### config.mk
export PLATFORM = ihp-sg13g2
export DESIGN_NAME = tail_light_monitor_flat
export DESIGN_NICKNAME = d
export VERILOG_FILES = /design/src/rtl/tail_light_monitor_if.sv /design/src/rtl/tail_light_monitor.sv /design/src/flat_wrapper.sv
export SDC_FILE = /design/constraint.sdc
export NUM_CORES = 1
export LEC_CHECK = 0
export BUFFER_PORTS_ARGS = -buffer_cell sg13g2_buf_2
export CAP_MARGIN = 20
export CORE_UTILIZATION = 45
export DETAILED_ROUTE_END_ITERATION = 8
export PLACE_DENSITY = 0.69
export SLEW_MARGIN = 10
export SYNTH_ARGS = -nofsm -noshare
export SYNTH_HDL_FRONTEND = slang
export SYNTH_SLANG_ARGS = --single-unit
### constraint.sdc
create_clock -name clk -period 1.8 [get_ports clk]
set_input_delay 0.09 -clock clk [delete_from_list [all_inputs] [get_ports clk]]
set_output_delay 0.09 -clock clk [all_outputs]
set_load 0.005 [all_outputs]
### src/rtl/tail_light_monitor_if.sv
// Tail-light monitor bus: observed LED bus, counter clear,
// and the monitor's registered status outputs.
interface tail_light_monitor_if #(
    parameter int CNT_W = 8
);
    logic [7:0]       leds;
    logic             clear;
    logic             active_left;
    logic             active_right;
    logic [1:0]       step;
    logic             sweep_done_left;
    logic             sweep_done_right;
    logic             error;
    logic [1:0]       err_code;
    logic [CNT_W-1:0] left_count;
    logic [CNT_W-1:0] right_count;
    logic [CNT_W-1:0] error_count;

    modport master (
        output leds, clear,
        input  active_left, active_right, step,
        input  sweep_done_left, sweep_done_right,
        input  error, err_code,
        input  left_count, right_count, error_count
    );

    modport slave (
        input  leds, clear,
        output active_left, active_right, step,
        output sweep_done_left, sweep_done_right,
        output error, err_code,
        output left_count, right_count, error_count
    );
endinterface

### src/rtl/tail_light_monitor.sv
// Tail-light sweep checker: tracks left/right LED sweeps,
// pulses on completion, classifies and counts errors.
module tail_light_monitor #(
    parameter int STEP_CYCLES = 1,
    parameter int CNT_W       = 8
) (
    input logic                clk,
    input logic                reset_n,
    tail_light_monitor_if.slave bus
);
    localparam int HW = $clog2(STEP_CYCLES + 1);
    localparam logic [HW-1:0] HMAX = HW'(STEP_CYCLES);

    typedef enum logic [3:0] {
        IDLE, L1, L2, L3, L4, R1, R2, R3, R4, ERR
    } state_t;

    state_t           state_q, state_d;
    logic [HW-1:0]    hold_q, hold_d;
    logic             err_d, done_l_d, done_r_d;
    logic [1:0]       code_q, code_d;
    logic             act_l_q, act_r_q, err_q;
    logic             done_l_q, done_r_q;
    logic [1:0]       step_q;
    logic [CNT_W-1:0] lcnt_q, lcnt_d;
    logic [CNT_W-1:0] rcnt_q, rcnt_d;
    logic [CNT_W-1:0] ecnt_q, ecnt_d;

    function automatic logic [7:0] cur_pat(state_t s);
        case (s)
            L1:      return 8'h10;
            L2:      return 8'h30;
            L3:      return 8'h70;
            L4:      return 8'hF0;
            R1:      return 8'h08;
            R2:      return 8'h0C;
            R3:      return 8'h0E;
            R4:      return 8'h0F;
            default: return 8'h00;
        endcase
    endfunction

    function automatic state_t adv(state_t s);
        case (s)
            L1:      return L2;
            L2:      return L3;
            L3:      return L4;
            R1:      return R2;
            R2:      return R3;
            R3:      return R4;
            default: return IDLE;
        endcase
    endfunction

    // Entry state chosen from a sample after IDLE or an error.
    function automatic state_t resync(logic [7:0] v);
        case (v)
            8'h00:   return IDLE;
            8'h10:   return L1;
            8'h08:   return R1;
            default: return ERR;
        endcase
    endfunction

    function automatic logic is_left(state_t s);
        return (s == L1) || (s == L2) || (s == L3) || (s == L4);
    endfunction

    function automatic logic is_right(state_t s);
        return (s == R1) || (s == R2) || (s == R3) || (s == R4);
    endfunction

    function automatic logic [1:0] step_of(state_t s);
        case (s)
            L2, R2:  return 2'd1;
            L3, R3:  return 2'd2;
            L4, R4:  return 2'd3;
            default: return 2'd0;
        endcase
    endfunction

    // Next state, hold count, error classification and counters.
    always_comb begin
        state_d  = state_q;
        hold_d   = hold_q;
        err_d    = 1'b0;
        code_d   = code_q;
        done_l_d = 1'b0;
        done_r_d = 1'b0;
        case (state_q)
            IDLE: begin
                state_d = resync(bus.leds);
                if (state_d == ERR) begin
                    err_d  = 1'b1;
                    code_d = 2'd1;
                end
            end
            ERR: begin
                if (bus.leds == 8'h00) state_d = IDLE;
            end
            default: begin
                if (bus.leds == cur_pat(state_q)) begin
                    if (hold_q < HMAX) begin
                        hold_d = hold_q + 1'b1;
                    end else begin
                        err_d  = 1'b1;
                        code_d = 2'd3;
                    end
                end else if (bus.leds == cur_pat(adv(state_q))) begin
                    if (hold_q == HMAX) begin
                        state_d  = adv(state_q);
                        done_l_d = (state_q == L4);
                        done_r_d = (state_q == R4);
                    end else begin
                        err_d  = 1'b1;
                        code_d = 2'd2;
                    end
                end else begin
                    err_d  = 1'b1;
                    code_d = 2'd1;
                end
                if (err_d) state_d = resync(bus.leds);
            end
        endcase
        if (is_left(state_d) || is_right(state_d)) begin
            if (state_d != state_q || err_d) hold_d = HW'(1);
        end else begin
            hold_d = '0;
        end

        lcnt_d = lcnt_q;
        rcnt_d = rcnt_q;
        ecnt_d = ecnt_q;
        if (done_l_d && lcnt_q != '1) lcnt_d = lcnt_q + 1'b1;
        if (done_r_d && rcnt_q != '1) rcnt_d = rcnt_q + 1'b1;
        if (err_d && ecnt_q != '1)    ecnt_d = ecnt_q + 1'b1;
        if (bus.clear) begin
            lcnt_d = '0;
            rcnt_d = '0;
            ecnt_d = '0;
        end
    end

    // State, hold and registered output decode.
    always_ff @(posedge clk or negedge reset_n) begin
        if (!reset_n) begin
            state_q  <= IDLE;
            hold_q   <= '0;
            code_q   <= 2'd0;
            err_q    <= 1'b0;
            done_l_q <= 1'b0;
            done_r_q <= 1'b0;
            act_l_q  <= 1'b0;
            act_r_q  <= 1'b0;
            step_q   <= 2'd0;
            lcnt_q   <= '0;
            rcnt_q   <= '0;
            ecnt_q   <= '0;
        end else begin
            state_q  <= state_d;
            hold_q   <= hold_d;
            code_q   <= code_d;
            err_q    <= err_d;
            done_l_q <= done_l_d;
            done_r_q <= done_r_d;
            act_l_q  <= is_left(state_d);
            act_r_q  <= is_right(state_d);
            step_q   <= step_of(state_d);
            lcnt_q   <= lcnt_d;
            rcnt_q   <= rcnt_d;
            ecnt_q   <= ecnt_d;
        end
    end

    assign bus.active_left      = act_l_q;
    assign bus.active_right     = act_r_q;
    assign bus.step             = step_q;
    assign bus.sweep_done_left  = done_l_q;
    assign bus.sweep_done_right = done_r_q;
    assign bus.error            = err_q;
    assign bus.err_code         = code_q;
    assign bus.left_count       = lcnt_q;
    assign bus.right_count      = rcnt_q;
    assign bus.error_count      = ecnt_q;
endmodule

### src/flat_wrapper.sv
// flat-port wrapper written by rule: the top's interface ports become plain ports
module tail_light_monitor_flat 
#(
    parameter int STEP_CYCLES = 1,
    parameter int CNT_W       = 8
)
  (clk, reset_n, bus_leds, bus_clear, bus_active_left, bus_active_right, bus_step, bus_sweep_done_left, bus_sweep_done_right, bus_error, bus_err_code, bus_left_count, bus_right_count, bus_error_count);
  tail_light_monitor_if #(.CNT_W(CNT_W)) bus_i ();
  input logic clk;
  input logic reset_n;
  input wire logic [$bits(bus_i.leds)-1:0] bus_leds;
  input wire logic [$bits(bus_i.clear)-1:0] bus_clear;
  output wire logic [$bits(bus_i.active_left)-1:0] bus_active_left;
  output wire logic [$bits(bus_i.active_right)-1:0] bus_active_right;
  output wire logic [$bits(bus_i.step)-1:0] bus_step;
  output wire logic [$bits(bus_i.sweep_done_left)-1:0] bus_sweep_done_left;
  output wire logic [$bits(bus_i.sweep_done_right)-1:0] bus_sweep_done_right;
  output wire logic [$bits(bus_i.error)-1:0] bus_error;
  output wire logic [$bits(bus_i.err_code)-1:0] bus_err_code;
  output wire logic [$bits(bus_i.left_count)-1:0] bus_left_count;
  output wire logic [$bits(bus_i.right_count)-1:0] bus_right_count;
  output wire logic [$bits(bus_i.error_count)-1:0] bus_error_count;
  assign bus_i.leds = bus_leds;
  assign bus_i.clear = bus_clear;
  assign bus_active_left = bus_i.active_left;
  assign bus_active_right = bus_i.active_right;
  assign bus_step = bus_i.step;
  assign bus_sweep_done_left = bus_i.sweep_done_left;
  assign bus_sweep_done_right = bus_i.sweep_done_right;
  assign bus_error = bus_i.error;
  assign bus_err_code = bus_i.err_code;
  assign bus_left_count = bus_i.left_count;
  assign bus_right_count = bus_i.right_count;
  assign bus_error_count = bus_i.error_count;
  tail_light_monitor #(.STEP_CYCLES(STEP_CYCLES), .CNT_W(CNT_W)) u_core (.clk(clk), .reset_n(reset_n), .bus(bus_i));
endmodule
==> run metrics, run 1 <==
outcome complete, no violations; Worst Path Class, Setup flip-flop to flip-flop; warnings from Yosys 1; Tot GR Track Use 6.51%; RSZ-0062 raised after global routing true; category of the worst setup path launch point flip-flop; clk slew on worst S/H paths 40 ps; leading cell types by total area after synthesis sg13g2_dfrbpq_1, sg13g2_nor2_1, sg13g2_xnor2_1, sg13g2_xor2_1, sg13g2_nor3_1; share of the cycle needed by the critical path after routing 98.3%; root cell of the clock tree sg13g2_buf_4; Die Width 133 um; number of sinks driven by the clock tree 38; post-synth net total 291; cell area after technology mapping 4340 um^2; number of inserted diodes 0; Die Area 17,700 um^2; final WL 8250 um; element type at the critical path end flip-flop; top cell types by occurrence after synthesis sg13g2_nor2_1, sg13g2_dfrbpq_1, sg13g2_nor3_1; count of endpoints failing hold in the final timing report 0; main combinational cell family by area after synthesis simple AND/OR/NAND/NOR gates; first-pass GRT wire length 13,300 um; number of global-route vias before repair 2,176; total of buffers placed on input and output ports 43; total I/O pin count 44; share of the yosys chip area belonging to registers 42.9%; register bit total from synthesis 38; share of the synthesized area in compound gates (AO/OA/AOI/OAI) 10.2%; Rel. slew slack 89.8%; clock tree from TritonCTS built; layout cell share with drive strength beyond 1 22.1%; post-synthesis to final-layout area growth 22.7%; endpoint arrival time on the critical path 1860 ps; Detailed Place HPWL 6530 um; family of cells with the greatest summed delay on the critical path simple AND/OR/NAND/NOR gates; chain of cells forming the critical path or2_1 > nand4_1 > a221oi_1 > nand4_1 > or2_1 > nor4_2 > nand4_1 > xor2_1 > nor2_1; global-route congestion overflow total 0; post-layout util 57.5%; initial antenna violation count 0; worst-path maximum fanout 5; count of TritonRoute iterations in the first routing pass 4; time the final worst path needs with I/O delays and setup 1770 ps; count of maximum capacitance violations 0; worst clock skew on the final layout 9.59 ps; maximum buffer depth of the clock tree 2; actual transition at the worst max-transition pin 255 ps; largest net degree at the start of global routing 9; top_reg_cell synth sg13g2_dfrbpq_1; Crit path largest cell delay 240 ps; Max Freq 0.565 GHz; simple logic cell fraction of the synthesized area 29.2%; Starting Density 46.9%; clock network latency to the later pin of the worst-skew pair 220 ps; CP most frequent cell sg13g2_nand4_1; count of cell types in the netlist 36; die extent in y 133 um; worst path buffer plus inverter count 0; weighted congestion reported at the end of routability-driven placement 0.477; row count 25; standard cell core area 9250 um^2; standby leakage power 0.267 uW; largest area contributor in the netlist sg13g2_dfrbpq_1; Syn Inst Count 280; Hold WC Path Type input port to asynchronous set/reset pin; mean area per synthesized cell 15.5 um^2; xor-xnor portion of the synthesized cell area 7.36%; sequential standard cell area 1870 um^2; cts-stage hold buffer count 0; post-detailed-route via-to-cell ratio 5.70; most frequently used cell type in the post-synthesis netlist sg13g2_nor2_1; DRC violation count after routing 0; power density of the placed cells 304 nW/um^2; pins over their fanout limit 0; top cell type's share of synthesized area 42.9%; footprint of the multi-input gates 2240 um^2; routed wirelength normalized by instance count 21.2 um; number of fill cells in the layout 537; standard cell area after detailed placement 4940 um^2; multiplexer fraction of the synthesized cell area 3.81%; deepest level of the CTS H-tree 3; drt initial violations 100; detailed-route via count 2,224; tap cell count 0; final setup violation count 0; data required time of the worst path 1890 ps; max-slew violations 0; fin area 5320 um^2; NumNets Final 396; maximum ir drop on the vdd rail 0.00362 V; CP max-delay cell sg13g2_nor4_2; number of nets with antenna violations after detailed routing 0; total CTS buffers 9
-- layer usage --
metal	global-route usage (%)	wire length [um]
Metal5	0	0
Metal4	0	221
Metal3	9.84	3360
Metal2	17.1	4670
-- cells by family (layout without fill, tap and decap cells) --
kind of cell,Yosys count,in the layout
compound gates,42,42
xor+xnor,22,22
buf+inv,28,138
flops,38,38
mux,9,9
simple gates,141,141
-- cell usage in the layout, fill, tap and decap left out, drive strengths merged, types with 10 or more instances in the layout --
cell type	count
buf	123
o21ai	10
nand3	13
nor3	17
xnor2	11
dfrbpq	38
a21oi	16
nand2	16
inv	15
nor2	43
xor2	11
-- cell type report --
cell class                      instances  area share [%]
Multi-Input combinational cell        214            42.1
Sequential cell                        38            35.1
Timing Repair Buffer                  109            18.1
Clock buffer                           14            3.14
Inverter                               13            1.36
Clock inverter                          2           0.205
-- where the power goes --
group          switching [uW]  internal [uW]  total, uW
Sequential               1.60           1130       1140
Clock                     189            218        407
Combinational            46.2           29.1       75.3
Total                     237           1380       1620
-- state kept, by name, summed over array words and instances (netlist names) --
name                         count
u_core.bus.active_left           1
u_core.bus.active_right          1
u_core.bus.err_code              2
u_core.bus.error                 1
u_core.bus.error_count           8
u_core.bus.left_count            8
u_core.bus.right_count           8
u_core.bus.step                  2
u_core.bus.sweep_done_left       1
u_core.bus.sweep_done_right      1
u_core.hold_q                    1
u_core.state_q                   4
-- worst reg2reg max path: stages (launching register included) --
cell and delay (ps):
sg13g2_dfrbpq_2 210, sg13g2_or2_1 130, sg13g2_nand4_1 130, sg13g2_a221oi_1 220, sg13g2_nand4_1 180, sg13g2_or2_1 160
sg13g2_nor4_2 240, sg13g2_nand4_1 180, sg13g2_xor2_1 130, sg13g2_nor2_1 70
-- path summary, 6_finish.rpt --
check / slack [ps] / startpoint / cells after the start / endpoint
max: 30 / u_core.state_q[1]$_DFF_PN0_ / 9 / u_core.bus.right_count[5]$_DFFE_PN0P_
min: 120 / reset_n / 1 / u_core.state_q[0]$_DFF_PN0_
max reg2reg: 30 / u_core.state_q[1]$_DFF_PN0_ / 9 / u_core.bus.right_count[5]$_DFFE_PN0P_
min reg2reg: 300 / u_core.bus.left_count[7]$_DFFE_PN0P_ / 2 / u_core.bus.left_count[7]$_DFFE_PN0P_
max in group asynchronous: 1210 / reset_n / 3 / u_core.bus.sweep_done_left$_DFF_PN0_
min in group clk: 180 / bus_clear / 3 / u_core.bus.error_count[6]$_DFFE_PN0P_
-- timing repair --
action | in CTS | in global routing
pin swaps | 0 | 18
setup buffers | 0 | 16
setup endpoints to repair | 7 | 24
gates resized for setup | 3 | 20
-- stage by stage --
step | hold WS, ps | power [uW] | TNS, ps | setup slack, ps | cells
floorplan | 187 | 1180 | 0 | 5.17 | 280
global placement | 301 | 1220 | 0 | 11.0 | 358
detailed placement | 293 | 1220 | -83.9 | -38.4 | 358
CTS | 117 | 1620 | 0 | 2.22 | 374
global route | 112 | 1670 | -680 | -93.5 | 390
finish | 122 | 1620 | 0 | 30.6 | 390
(Power assumes the default switching activity.)
==> run 2: changes to the inputs <==
- CELL_PAD_IN_SITES_DETAIL_PLACEMENT: unset -> 2
- CELL_PAD_IN_SITES_GLOBAL_PLACEMENT: unset -> 2
- CORE_UTILIZATION: 45 -> 33
- PLACE_DENSITY: 0.69 -> unset
- PLACE_DENSITY_LB_ADDON: unset -> 0.1
==> run 2 against run 1 <==
  * The run now ends with setup timing unresolved
  * Cell area increased by 3.2%
  * Combinational power is 9.3% higher
  * Clock power rose by 4%
  * Sequential share of layout area shrank 1.1 points
  * Critical path depth grew 5
  * First-iteration DRC count rose by 32%
  * Global-route usage rose by 0.37 points
  * Clock skew is 0.99 ps lower
  * Register-to-register slack lost 70 ps
  * Fmax down 3.7%
==> run metrics, run 2 (synthesis gave the netlist of run 1 again) <==
number of global-route vias before repair 2,606 (+20%); Detailed Place HPWL 8580 um (+31%); final setup violation count 5 (+5); worst hold slack after final layout 24.3 ps (-97.7 ps); Worst Path Class, Setup flip-flop to flip-flop; drt initial violations 132 (+32%); number of inserted diodes 0 (unchanged); detailed-route via count 2,367 (+6.4%); endpoint arrival time on the critical path 1940 ps (+80 ps); clk slew on worst S/H paths 50 ps (about the same); time the final worst path needs with I/O delays and setup 1840 ps (+68.8 ps); DRC violation count after routing 0 (unchanged); deepest level of the CTS H-tree 3 (unchanged); initial antenna violation count 0 (unchanged); clock tree from TritonCTS built; routed wirelength normalized by instance count 26.8 um (+27%); worst clock skew on the final layout 8.61 ps (-0.988 ps); total I/O pin count 44 (unchanged); global-route congestion overflow total 0 (unchanged); post-route worst setup slack -38.2 ps (-68.8 ps); Rel. slew slack 90.2% (+0.38 points); total CTS buffers 9 (unchanged); clock share of power 25.8% (+0.7 points); internal power component 1380 uW (about the same); switching part of the total 15.8% (+1.1 points); actual transition at the worst max-transition pin 246 ps (-9.41 ps); largest net degree at the start of global routing 9 (unchanged); count of endpoints failing hold in the final timing report 0 (unchanged); total of buffers placed on input and output ports 43 (unchanged); power density of the placed cells 299 nW/um^2 (-1.7%); violated checks setup timing; relative contribution of sequential cells to total power 69.1% (-1.1 points); standby leakage power 0.450 uW (+69%); r2r worst-path depth 14 (+5); Starting Density 34.6% (-12 points); weighted congestion reported at the end of routability-driven placement 0.493 (+3.4%); data required time of the worst path 1900 ps (about the same); standard cell core area 12,500 um^2 (+35%); share of the cycle needed by the critical path after routing 102% (+3.8 points); layout cell share with drive strength beyond 1 23.5% (+1.5 points); combinational fraction of design power 5.0% (+0.3 points); hold-critical path depth 2; first-pass GRT wire length 17,200 um (+30%); Max Freq 0.544 GHz (-3.7%); Die Area 22,400 um^2 (+26%); number of nets with antenna violations after detailed routing 0 (unchanged); RSZ-0062 raised after global routing true; outcome finished, violations left; pins over their fanout limit 0 (unchanged); die extent in y 150 um (+12%); count of TritonRoute iterations in the first routing pass 4 (unchanged); cts-stage hold buffer count 0 (unchanged); category of the worst setup path launch point flip-flop; element type at the critical path end flip-flop; highest-count cells in the layout ignoring fill and taps sg13g2_buf_1, sg13g2_buf_2, sg13g2_nor2_1; max-slew violations 0 (unchanged); post-detailed-route via-to-cell ratio 5.80 (+1.7%); Tot GR Track Use 6.88% (+0.37 points); commonest non-fill, non-tap cell in the layout sg13g2_buf_1; maximum buffer depth of the clock tree 2 (unchanged); overall power of the completed layout 1640 uW (+1.5%); Hold WC Path Type input port to flip-flop; row count 29 (+16%); final WL 10,900 um (+32%); maximum ir drop on the vdd rail 0.00374 V (+3.2%); count of maximum capacitance violations 0 (unchanged); post-synthesis to final-layout area growth 26.6%; Die Width 150 um (+12%); NumNets Final 414 (+4.5%); number of sinks driven by the clock tree 38 (unchanged); root cell of the clock tree sg13g2_buf_4; total net switching power 259 uW (+9.4%); tap cell count 0 (unchanged); clock network latency to the later pin of the worst-skew pair 230 ps (about the same); worst-path maximum fanout 7 (+2)
## run 2: cell types whose count changed in the layout (fill, tap and decap cells not counted), moves of 2 or more
cell / delta
sg13g2_nand2_1: +2
sg13g2_nor2_1: -3
sg13g2_nand2_2: -2
sg13g2_nor3_1: -4
sg13g2_nor2_2: +3
sg13g2_buf_2: +7
sg13g2_nor3_2: +4
sg13g2_buf_1: +12
## run 2: power by group through the flow
stage	registers (uW)	clock network, uW	logic [uW]
floorplan	1150	0	32.4
global placement	1150	0	76.7
detailed placement	1150	0	78.0
CTS	1130	441	79.8
global route	1130	473	91.9
finish	1140	424	82.3
## run 2: worst max-delay path, cell delays in order, from the launching register on
cell	delay, ps
sg13g2_dfrbpq_2	210
sg13g2_buf_1	80
sg13g2_buf_2	90
sg13g2_o21ai_1	130
sg13g2_nand3_1	130
sg13g2_a22oi_1	120
sg13g2_a221oi_1	60
sg13g2_buf_2	140
sg13g2_buf_2	100
sg13g2_nand2_2	60
sg13g2_mux2_1	170
sg13g2_mux2_2	190
sg13g2_buf_1	90
sg13g2_o21ai_1	50
sg13g2_a21oi_1	90
## run 2: stage by stage
stage | cell area [um^2] | instances | setup slack, ps | util (%) | TNS [ps]
4_1_cts | 5330 | 398 | -11.4 | 42.5 | -11.4
3_5_place_dp | 5010 | 370 | -191 | 40.0 | -2610
6_report | 5490 | 408 | -38.2 | 43.9 | -88.3
2_1_floorplan | 4340 | 280 | 5.17 | - | 0
5_1_grt | 5490 | 408 | -196 | 43.9 | -3090
3_3_place_gp | 5010 | 370 | -104 | 40.0 | -1360
## run 2: path summary, 6_finish.rpt
kind                                                  startpoint                                    end  slack [ps]
max                                  u_core.state_q[0]$_DFF_PN0_           u_core.bus.step[0]$_DFF_PN0_         -40
min                                                    bus_clear  u_core.bus.right_count[7]$_DFFE_PN0P_          20
max reg2reg                          u_core.state_q[0]$_DFF_PN0_           u_core.bus.step[0]$_DFF_PN0_         -40
min reg2reg                u_core.bus.right_count[7]$_DFFE_PN0P_  u_core.bus.right_count[7]$_DFFE_PN0P_         310
max in group asynchronous                                reset_n            u_core.state_q[3]$_DFF_PN0_        1380
min in group asynchronous                                reset_n  u_core.bus.right_count[2]$_DFFE_PN0P_         110
## run 2: layout make-up
cell class	count	area (um^2)
Inverter	13	70.8
Timing Repair Buffer	127	1100
Clock buffer	14	167
Clock inverter	2	10.9
Fill cell	875	7030
Multi-Input combinational cell	214	2280
Sequential cell	38	1870
## run 2: per-layer routing
metal / wire length (um) / track usage, %
Metal5: 0 / 0
Metal4: 70 / 0
Metal3: 4760 / 10.9
Metal2: 6100 / 17.3
## run 2: what timing repair did
action                     in CTS  in global routing
gates resized for setup        13                 16
setup buffers                  12                 10
setup endpoints to repair      31                 30
pin swaps                       6                 13
